## src/rtl/pc_unit.sv

```systemverilog
// Program counter for the fetch stage with redirect, trap, halt/resume and a return-address stack.
// Latency: cur_pc is registered (one cycle); next_pc is combinational from current inputs.
// Backpressure: stall_i or halt hold the PC; the RAS only moves when the instruction advances.
module pc_unit #(
    parameter int unsigned           WIDTH        = 32,
    parameter int unsigned           STEP         = 1,
    parameter logic [WIDTH-1:0]      RESET_VECTOR = '0,
    parameter logic [WIDTH-1:0]      TRAP_VECTOR  = WIDTH'(32'h100),
    parameter int unsigned           RAS_DEPTH    = 4
) (
    input  logic             clk,
    input  logic             rst,
    input  logic             stall_i,
    input  logic             redirect_i,
    input  logic [WIDTH-1:0] redirect_pc_i,
    input  logic             trap_i,
    input  logic             call_i,
    input  logic             ret_i,
    input  logic             halt_i,
    input  logic             resume_i,
    output logic [WIDTH-1:0] cur_pc,
    output logic [WIDTH-1:0] next_pc,
    output logic             pc_valid,
    output logic             halted,
    output logic             ras_empty,
    output logic             ras_full
);

    localparam int unsigned      PTR_W      = $clog2(RAS_DEPTH);
    localparam int unsigned      CNT_W      = $clog2(RAS_DEPTH + 1);
    localparam logic [WIDTH-1:0] STEP_W     = WIDTH'(STEP);
    // STEP is a power of two, so STEP-1 covers exactly the bits that must be cleared.
    localparam logic [WIDTH-1:0] ALIGN_MASK = ~(STEP_W - WIDTH'(1));
    localparam logic [WIDTH-1:0] TRAP_AL    = TRAP_VECTOR & ALIGN_MASK;
    localparam logic [PTR_W-1:0] PTR_LAST   = PTR_W'(RAS_DEPTH - 1);
    localparam logic [CNT_W-1:0] CNT_MAX    = CNT_W'(RAS_DEPTH);

    typedef enum logic [1:0] {ST_BOOT, ST_RUN, ST_HALT} state_t;

    state_t           state_q, state_d;
    logic [WIDTH-1:0] cur_pc_q, cur_pc_d;
    logic [WIDTH-1:0] ras_q [RAS_DEPTH];
    logic [WIDTH-1:0] ras_d [RAS_DEPTH];
    logic [PTR_W-1:0] ptr_q, ptr_d;   // index of the top entry
    logic [CNT_W-1:0] cnt_q, cnt_d;

    logic [WIDTH-1:0] seq_pc;
    logic [WIDTH-1:0] redirect_al;
    logic [PTR_W-1:0] ptr_inc, ptr_dec;
    logic             ras_nonempty;
    logic             advance;

    // Next-state, next-PC and RAS update selection.
    always_comb begin
        state_d      = state_q;
        cur_pc_d     = cur_pc_q;
        ras_d        = ras_q;
        ptr_d        = ptr_q;
        cnt_d        = cnt_q;
        pc_valid     = 1'b0;
        halted       = 1'b0;
        advance      = 1'b0;
        seq_pc       = cur_pc_q + STEP_W;
        redirect_al  = redirect_pc_i & ALIGN_MASK;
        ras_nonempty = (cnt_q != '0);
        ptr_inc      = (ptr_q == PTR_LAST) ? '0 : ptr_q + PTR_W'(1);
        ptr_dec      = (ptr_q == '0) ? PTR_LAST : ptr_q - PTR_W'(1);

        case (state_q)
            ST_BOOT: begin
                state_d = ST_RUN;
            end
            ST_RUN: begin
                pc_valid = 1'b1;
                if (trap_i) begin
                    cur_pc_d = TRAP_AL;
                end else if (redirect_i) begin
                    cur_pc_d = redirect_al;
                end else if (halt_i) begin
                    state_d = ST_HALT;
                end else if (!stall_i) begin
                    advance = 1'b1;
                    if (ret_i && ras_nonempty) begin
                        cur_pc_d = ras_q[ptr_q];
                    end else begin
                        cur_pc_d = seq_pc;
                    end
                end
            end
            ST_HALT: begin
                halted = 1'b1;
                if (trap_i) begin
                    cur_pc_d = TRAP_AL;
                    state_d  = ST_RUN;
                end else if (redirect_i) begin
                    cur_pc_d = redirect_al;
                end else if (resume_i) begin
                    state_d = ST_RUN;
                end
            end
            default: begin
                state_d = ST_BOOT;
            end
        endcase

        // A call+return pair on a non-empty stack swaps the top in place;
        // on an empty stack it degenerates to a plain push.
        if (advance) begin
            if (call_i && ret_i && ras_nonempty) begin
                ras_d[ptr_q] = seq_pc;
            end else if (call_i) begin
                ptr_d        = ptr_inc;
                ras_d[ptr_inc] = seq_pc;
                if (cnt_q != CNT_MAX) begin
                    cnt_d = cnt_q + CNT_W'(1);
                end
            end else if (ret_i && ras_nonempty) begin
                ptr_d = ptr_dec;
                cnt_d = cnt_q - CNT_W'(1);
            end
        end
    end

    // State, PC and stack registers.
    always_ff @(posedge clk or posedge rst) begin
        if (rst) begin
            state_q  <= ST_BOOT;
            cur_pc_q <= RESET_VECTOR;
            ptr_q    <= '0;
            cnt_q    <= '0;
            for (int i = 0; i < int'(RAS_DEPTH); i++) begin
                ras_q[i] <= '0;
            end
        end else begin
            state_q  <= state_d;
            cur_pc_q <= cur_pc_d;
            ptr_q    <= ptr_d;
            cnt_q    <= cnt_d;
            ras_q    <= ras_d;
        end
    end

    assign cur_pc    = cur_pc_q;
    assign next_pc   = cur_pc_d;
    assign ras_empty = (cnt_q == '0);
    assign ras_full  = (cnt_q == CNT_MAX);

endmodule

```

## config.mk

```make
export PLATFORM = asap7
export DESIGN_NAME = pc_unit
export DESIGN_NICKNAME = d
export VERILOG_FILES = /design/src/rtl/pc_unit.sv
export SDC_FILE = /design/constraint.sdc
export NUM_CORES = 1
export LEC_CHECK = 0
export BUFFER_PORTS_ARGS = -buffer_cell BUFx2_ASAP7_75t_R
export CORE_MARGIN = 1
export CORE_UTILIZATION = 40
export CORNER = WC
export CTS_BUF_LIST = BUFx4_ASAP7_75t_R
export DETAILED_ROUTE_END_ITERATION = 10
export SLEW_MARGIN = 20
export SYNTH_ARGS = -nofsm -noshare
export SYNTH_HDL_FRONTEND = slang
export SYNTH_SLANG_ARGS = --single-unit
```

## constraint.sdc

```tcl
# times in ps, capacitances in fF
create_clock -name clk -period 1460 [get_ports clk]
set_input_delay 73 -clock clk [delete_from_list [all_inputs] [get_ports clk]]
set_output_delay 73 -clock clk [all_outputs]
set_load 1 [all_outputs]
```

; ---- Yosys cells after proc, flatten, opt, wreduce, memory -nomap -nowiden
; Cells that the tools add are included.
[totals]
regBits = 167
input_bits = 41
output_inout_bits = 68
elab_cells = 86
[classes]
n_addsub = 5
order_cmp = 4
n_eq_ne = 11
n_mux = 40
bitwise_logic = 3
reduce_logical = 15
[ops]
columns = op, n
row1 = two-way mux 32 bit, 11
row2 = bitwise mux 128 bit, 2
row3 = two-way mux 128 bit, 2
row4 = demux 32 bit (select 2 bit), 2
row5 = binary-select mux 32 bit (select 2 bit), 1
row6 = one-hot mux 32 bit (2 select lines), 1
row7 = "adder 32 x 1 -> 32 bit, second input constant", 1
row8 = two-way mux 2 bit, 10
row9 = two-way mux 3 bit, 3
row10 = "!= test 3 bit, second input constant", 3
row11 = two-way mux 1 bit, 7
row12 = "greater-or-equal comparator 3 bit, second input constant", 2
row13 = "less-than comparator 3 x 1 -> 1 bit, second input constant", 2
row14 = "!= test 2 bit, second input constant", 3
row15 = NOT 2 -> 3 bit, 2
row16 = one-hot mux 2 bit (3 select lines), 1
row17 = logical AND 1 bit, 5
row18 = AND reduction 5 bit, 1
row19 = "equality test 2 bit, second input constant", 2
row20 = logical NOT 2 bit, 2
row21 = AND reduction 4 bit, 1
row22 = nonzero test 2 bit, 2
row23 = "adder 3 x 1 -> 3 bit, second input constant", 1
row24 = "equality test 3 bit, second input constant", 1
row25 = 10 further kinds, 10

; ---- Depth between registers and ports, before layout
; Gate-level depths: netlist of run 1.
[logic_depth]
depth_word = 10
depth_mapped = 9
ltp_nobuf = 6

; ---- Worst setup path after synthesis of run 1
; No wires, ideal clock.
[synth_timing]
path_type = reg-to-output
from = register cur_pc_q[0] (netlist: cur_pc[0])
to = output next_pc[23]
arrival_ps = 527.2
required_ps = 1387.0
slack_ps = 859.8
path_stages_with_launch = 9
path_buffers = 2
cell_sequence = DFFASRHQNx1 -> BUFx6f -> OR4x1 -> OR3x2 -> BUFx6f -> OR4x1 -> XNOR2x1 -> OA211x2 -> AO221x1
[synth_between]
elab_chain_len = 7
[synth_rtl]
columns = element, line_no
row1 = "start, declared", 41  ; logic [WIDTH-1:0] cur_pc_q, cur_pc_d;
row2 = "start signal, assigned", 136  ; cur_pc_q <= cur_pc_d;
row3 = adder 32 x 1 -> 32 bit, 63  ; seq_pc = cur_pc_q + STEP_W;
row4 = two-way mux 32 bit, 83  ; if (ret_i && ras_nonempty) begin
row5 = two-way mux 32 bit, 81  ; end else if (!stall_i) begin
row6 = two-way mux 32 bit, 79  ; end else if (halt_i) begin
row7 = two-way mux 32 bit, 77  ; end else if (redirect_i) begin
row8 = two-way mux 32 bit, 75  ; if (trap_i) begin
row9 = one-hot mux 32 bit (2 select lines), 69  ; case (state_q)
row10 = "end, declared", 22  ; output logic [WIDTH-1:0] next_pc,
; No other way between the ends.

; ---- Worst setup path in the final report of run 1
[layout_timing]
from = register ptr_q[0]
to = output next_pc[16]
[layout_between]
elab_chain_len = 10
[layout_rtl]
columns = element, line_no
row1 = "start, declared", 44  ; logic [PTR_W-1:0] ptr_q, ptr_d;
row2 = "start signal, assigned", 137  ; ptr_q <= ptr_d;
row3 = NOT 2 -> 3 bit (implied by the code), 84  ; cur_pc_d = ras_q[ptr_q];
row4 = binary-select mux 32 bit (select 2 bit), 84
row5 = two-way mux 32 bit (implied by the code) (2 in a row), 84
row6 = two-way mux 32 bit, 83
row7 = two-way mux 32 bit, 81
row8 = two-way mux 32 bit, 79
row9 = two-way mux 32 bit, 77
row10 = two-way mux 32 bit, 75
row11 = one-hot mux 32 bit (2 select lines), 69
; No other way between the ends. The select of a mux whose other input is x is not followed.

==> out/metrics.yaml, run 1 <==
routing:
  drtIter0Drc: 317
  drt-m2-wl_mm: 1.32
  antenna_left: 0
  totalWireLength_mm: 3.56
  vias_per_cell: 7.61
  dr_total_vias: 10992
  drt-wirelength-per-cell_um: 2.46
  m4_wirelength_um: 276
  drc: 0
  route.m3.wl_mm: 1.85
  drt_first_pass_iters: 4
run_status:
  status: "finished, final reports clean"
clock_network:
  cts_tree: "built"
  clock-sinks: 167
  clock_path_buffers: 2
  cts-buffers-inserted: 17
  path_clk_slew_ps: 40
  ctsResizeCount: 0
  clock_latency_ps: 115
  cts_setup_buffers: 0
  htreeDepth: 4
  holdBufCountCts: 18
  root_buffer: "BUFx4"
die:
  die_w_um: 21.0
  start_util_pct: 40.3
  dieArea_um2: 441
  row_count: 70
  io_pins: 109
  coreArea_um2: 358
  chipHeight_um: 21.0
synthesis:
  synth_common_cells: "DFFASRHQNx1, NAND2x1, OA21x2, INVx1, OA211x2"
  syn_area_per_cell_um2: 0.141
  synth-seq-cells: 167
  async_flop_share_pct: 100
  synthFlopType: "DFFASRHQNx1"
  yosysTopAreaCellShare_pct: 43.8
  syn_inst: 1028
  synthTopCellsByArea: "DFFASRHQNx1, NAND2x1, OA21x2"
  yosys.area.top_type: "DFFASRHQNx1"
  yosys_warnings: 1
  synth_most_common_cell: "DFFASRHQNx1"
  synth.distinct_cells: 32
  yosysSeqAreaShare_pct: 43.8
  netlist_area_um2: 145
timing:
  final.setup_skew_ps: 8.68
  setup_ws_ps: 553
  rsz0062_at_grt: "false"
  setup_violations: 0
  max_freq_mhz: 1100
  fin_crit_sh_pct: 62.1
  tightestPinTransition_ps: 245
  slew_violations: 0
  tns_ps: 0
  period_minus_slack_ps: 907
  slew_headroom_pct: 23.6
  final_hold_viol_count: 0
setup_path:
  cp_max_fo: 82
  cp_data_arrival_time_ps: 834
  start_kind: "flip-flop"
  cp-end-kind: "primary output"
  cp.required_ps: 1387
  path_class: "reg2out"
finish:
  nFillCells: 1947
  n_antenna_cell: 0
  layout.nets: 1333
  drive_gt1_share_pct: 38.2
  synthToLayoutAreaGrowth_pct: 14.6
  multi_input_area_um2: 71.4
  regArea_um2: 63.3
grt:
  grt_pass1_wl_mm: 5.38
  grt_pass1_vias: 9820
  overflow: 0
  grt_max_degree: 91
  grt_use_total_pct: 9.77
placement:
  port_buffers: 108
  dpl.hpwl_mm: 2.31
  place.gp.congestion: 0.553
  place_ws_ps: 567
hold_path:
  hold_path.class: "in2async"
power:
  p_leak_nw: 1660
  max-vdd-ir-drop_mv: 0.906
  power_density_mw_per_mm2: 2500
job:
  max_cap_viol_count: 0
[kinds of logic (layout without fill, tap and decap cells)]
| family | count (synthesis) | after routing | share of synthesized area (%) |
|---|---|---|---|
| other | 1 | 167 | 0.0303 |
| AND/OR/NAND/NOR | 320 | 320 | 19.8 |
| buffers and inverters | 170 | 281 | 6.81 |
| AO/OA/AOI/OAI | 336 | 336 | 25.7 |
| XOR/XNOR | 34 | 34 | 3.82 |
| flip-flops | 167 | 167 | 43.8 |
[per-stage QoR]
| stage | util (%) | hold slack, ps | std cells | power, mW | area (um2) |
|---|---|---|---|---|---|
| 6_report | 46.2 | 10.3 | 1445 | 0.414 | 166 |
| 5_1_grt | 46.2 | 3.59 | 1445 | 0.430 | 166 |
| 4_1_cts | 45.7 | 0.154 | 1432 | 0.414 | 164 |
| 3_5_place_dp | 44.6 | 101 | 1382 | 0.356 | 160 |
| 3_3_place_gp | 44.5 | 101 | 1380 | 0.355 | 159 |
| 2_1_floorplan | - | 65.6 | 1194 | 0.329 | 152 |
[registers in the layout, summed over array words and instances, names as in the netlist]
| signal | flops |
|---|---|
| state_q | 2 |
| cnt_q | 3 |
| ptr_q | 2 |
| ras_q | 128 |
| cur_pc | 32 |
[worst paths after layout]
| check | start | endpoint | slack, ps | depth (start not counted) |
|---|---|---|---|---|
| worst max-delay path | ptr_q[0] | next_pc[16] | 553 | 9 |
| worst min-delay path | rst | ras_q[92] | 10 | 3 |
| worst max register to register | ptr_q[0] | ras_q[59] | 653 | 6 |
| worst min register to register | ras_q[82] | ras_q[82] | 101 | 2 |
| max in group asynchronous | rst | ras_q[15] | 1200 | 6 |
| min in group clk | redirect_pc_i[30] | cur_pc[30] | 15 | 3 |
[critical path: stages (launching register included)]
cell and delay, ps:
DFFASRHQNx1 99, BUFx5 120, BUFx2 158, OR2x2 73, OAI21x1 17, AO21x1 40
AO221x1 45, AO21x1 34, AO222x2 68, BUFx2 36
[power by group]
group / internal [mW] / total [mW] / switching [mW]
Combinational: 0.101 / 0.189 / 0.0867
Clock: 0.0212 / 0.0586 / 0.0373
Sequential: 0.140 / 0.166 / 0.0262
[area by class of cell]
class | instances | share of cell area (%)
Clock buffer | 20 | 1.23
Clock inverter | 12 | 0.475
Inverter | 93 | 2.50
Multi-Input combinational cell | 690 | 43.1
Sequential cell | 167 | 38.2
Tap cell | 140 | 2.47
Tie cell | 167 | 4.41
Timing Repair Buffer | 156 | 7.59
[routing by layer]
metal	vias to the layer above	part of all wire (%)	track usage, %
M1	3919	-	-
M2	6313	37	22.5
M3	629	52	20.6
M4	129	7.8	2.11
M5	2	3.0	2.39
M6	0	0	0
M7	-	0	0
[cells in the final DEF, fill, tap and decap left out, types with 3 or more instances in the layout]
master,n
DFFASRHQNx1,167
TIEHIx1,167
NAND2x1,150
BUFx2,146
OA21x2,108
INVx1,90
OA211x2,80
AO21x1,77
OR3x1,57
AND2x2,45
XNOR2x2,26
OR2x2,26
AO221x1,24
BUFx4,20
OAI21x1,17
AO222x2,14
OR4x1,11
INVx2,10
AND3x1,9
OR5x1,7
NOR2x1,6
AO22x1,6
AND4x1,5
XNOR2x1,5
AOI21x1,5
XOR2x2,3
INVx4,3
BUFx6f,3
Note: power is estimated with default switching activity, not from simulation.
==> run 2: changes to the inputs <==
clock period = 760 ps   (was 1460 ps; I/O delays follow)
==> run 2 against run 1 <==
Sequential share of layout area shrank 0.86 points. Hold slack worse by 1.4 ps. Count of clock-buffer cells in the layout shrank 2. Final cell count grew 4.2%. Worst setup slack got worse by 530 ps. Total power up 93%. Core utilization up 1.1 points. Combinational power rose by 94%. Critical path depth down 1. Global-route usage is 0.19 points higher. Sequential power grew 92%.
==> out/metrics.yaml, run 2 (synthesis gave the netlist of run 1 again) <==
finish:
  nFillCells: 1922
  layout.cells.non_filler: 1506
  drive_gt1_share_pct: 41.1
  n_antenna_cell: 0
  final_common_cell: "BUFx2"
  utilization_pct: 47.3
  design_area_um2: 169
  regArea_um2: 63.3
  layout.nets: 1394
  top_register: "ras_q"
  largest_reg_flops: 128
  synthToLayoutAreaGrowth_pct: 17.2
  multi_input_area_um2: 71.4
  layout_common_cells: "BUFx2, DFFASRHQNx1, TIEHIx1"
timing:
  final_hold_viol_count: 0
  final.setup_skew_ps: 10.4
  period_minus_slack_ps: 739
  hold-worst-slack_ps: 8.94
  setup_ws_ps: 21.3
  setup_violations: 0
  tns_ps: 0
  max_freq_mhz: 1350
  tightestPinTransition_ps: 250
  slew_headroom_pct: 21.9
  slew_violations: 0
  fin_crit_sh_pct: 97.2
power:
  max-vdd-ir-drop_mv: 1.97
  p_total_mw: 0.798
  power_density_mw_per_mm2: 4710
  p_leak_nw: 1700
setup_path:
  cpMaxStageDelayCell: "DFFASRHQNx1"
  crit_top_cell: "OR4x1"
  crit_start: "cur_pc[5]"
  r2r_end: "ras_q[76]"
  path_class: "reg2out"
  critPathCapture: "next_pc[19]"
  slowest_delay_ps: 112
  cp-end-kind: "primary output"
  cp_max_fo: 8
  cp_data_arrival_time_ps: 701
  r2r-start: "ptr_q[0]"
  r2r_slack_ps: 186
  worst_r2r_path_depth: 6
  cp.required_ps: 722
  path_cells: "OR4x1 -> OR3x2 -> BUFx3 -> OR4x1 -> XNOR2x1 -> OA211x2 -> AO221x1 -> BUFx2"
  start_kind: "flip-flop"
clock_network:
  clock_path_buffers: 2
  clock_latency_ps: 118
  clock-sinks: 167
  htreeDepth: 4
  cts-buffers-inserted: 17
  path_clk_slew_ps: 42
  cts_tree: "built"
  root_buffer: "BUFx4"
grt:
  grt_pass1_wl_mm: 5.46
  grt_max_degree: 74
  grt_pass1_vias: 9970
  overflow: 0
  grt_use_total_pct: 9.96
hold_path:
  min_from: "redirect_pc_i[4]"
  worstHoldPathCells: 4
  hold_path.class: "in2reg"
placement:
  dpl.hpwl_mm: 2.33
  post-place-cells: 1391
  placed_cell_area_um2: 160
  place.gp.congestion: 0.560
  port_buffers: 108
  place_ws_ps: 110
die:
  coreArea_um2: 358
  die_w_um: 21.0
  start_util_pct: 40.3
  chipHeight_um: 21.0
  io_pins: 109
  row_count: 70
  dieArea_um2: 441
routing:
  drc: 0
  drt-wirelength-per-cell_um: 2.41
  totalWireLength_mm: 3.62
  drtIter0Drc: 229
  drt_first_pass_iters: 4
  antenna_left: 0
  dr_total_vias: 11297
  vias_per_cell: 7.50
job:
  max_cap_viol_count: 0
run_status:
  status: "finished, final reports clean"
## run 2: worst min-delay path by stage
stage / to / slack (ps)
after CTS: cur_pc[30] / 0.5
after floorplan: state_q[1] / 31
final: cur_pc[4] / 9
after global placement: state_q[1] / 75
after global routing: cur_pc[26] / 0.5
after detailed placement: state_q[1] / 74
## run 2: timing repair
| item | 4_1_cts | 5_1_grt |
|---|---|---|
| pin swaps | 2 | 4 |
| hold buffers | 63 | 8 |
| setup buffers | 3 | 9 |
| gates resized for setup | 2 | 2 |
| endpoints found under the setup margin | 2 | 12 |
| gates cloned | 0 | 0 |
| hold endpoints to repair | 98 | 12 |
## run 2: cell type report
class,count,share of cell area [%]
multi-input cells,690,42.2
repair buffers,217,9.56
inverters,93,2.46
flip-flops and latches,167,37.4
clock buffers,18,1.08
tie cells,167,4.31
clock inverters,14,0.637
well taps,140,2.41
## run 2: worst max-delay path: cells and delay by family, from the launching register on
kind,cells,cell delay (ps)
AO/OA/AOI/OAI,2,111
flip-flops,1,112
XOR/XNOR,1,50
AND/OR/NAND/NOR,3,226
buffers and inverters,2,80
## run 2: power by group
| part | internal, mW | total (mW) | leakage [nW] | switching, mW |
|---|---|---|---|---|
| registers | 0.269 | 0.318 | 417 | 0.0488 |
| clock network | 0.0393 | 0.113 | 46.0 | 0.0738 |
| logic | 0.198 | 0.367 | 1240 | 0.168 |
## run 2: metal layers
metal  vias up  GRT usage, %  wire length, um
M1        4043             -                -
M2        6482          22.5             1330
M3         641          21.3             1880
M4         131          1.96              283
M5           0          2.77              130
M6           0             0                0
M7           -             0                0
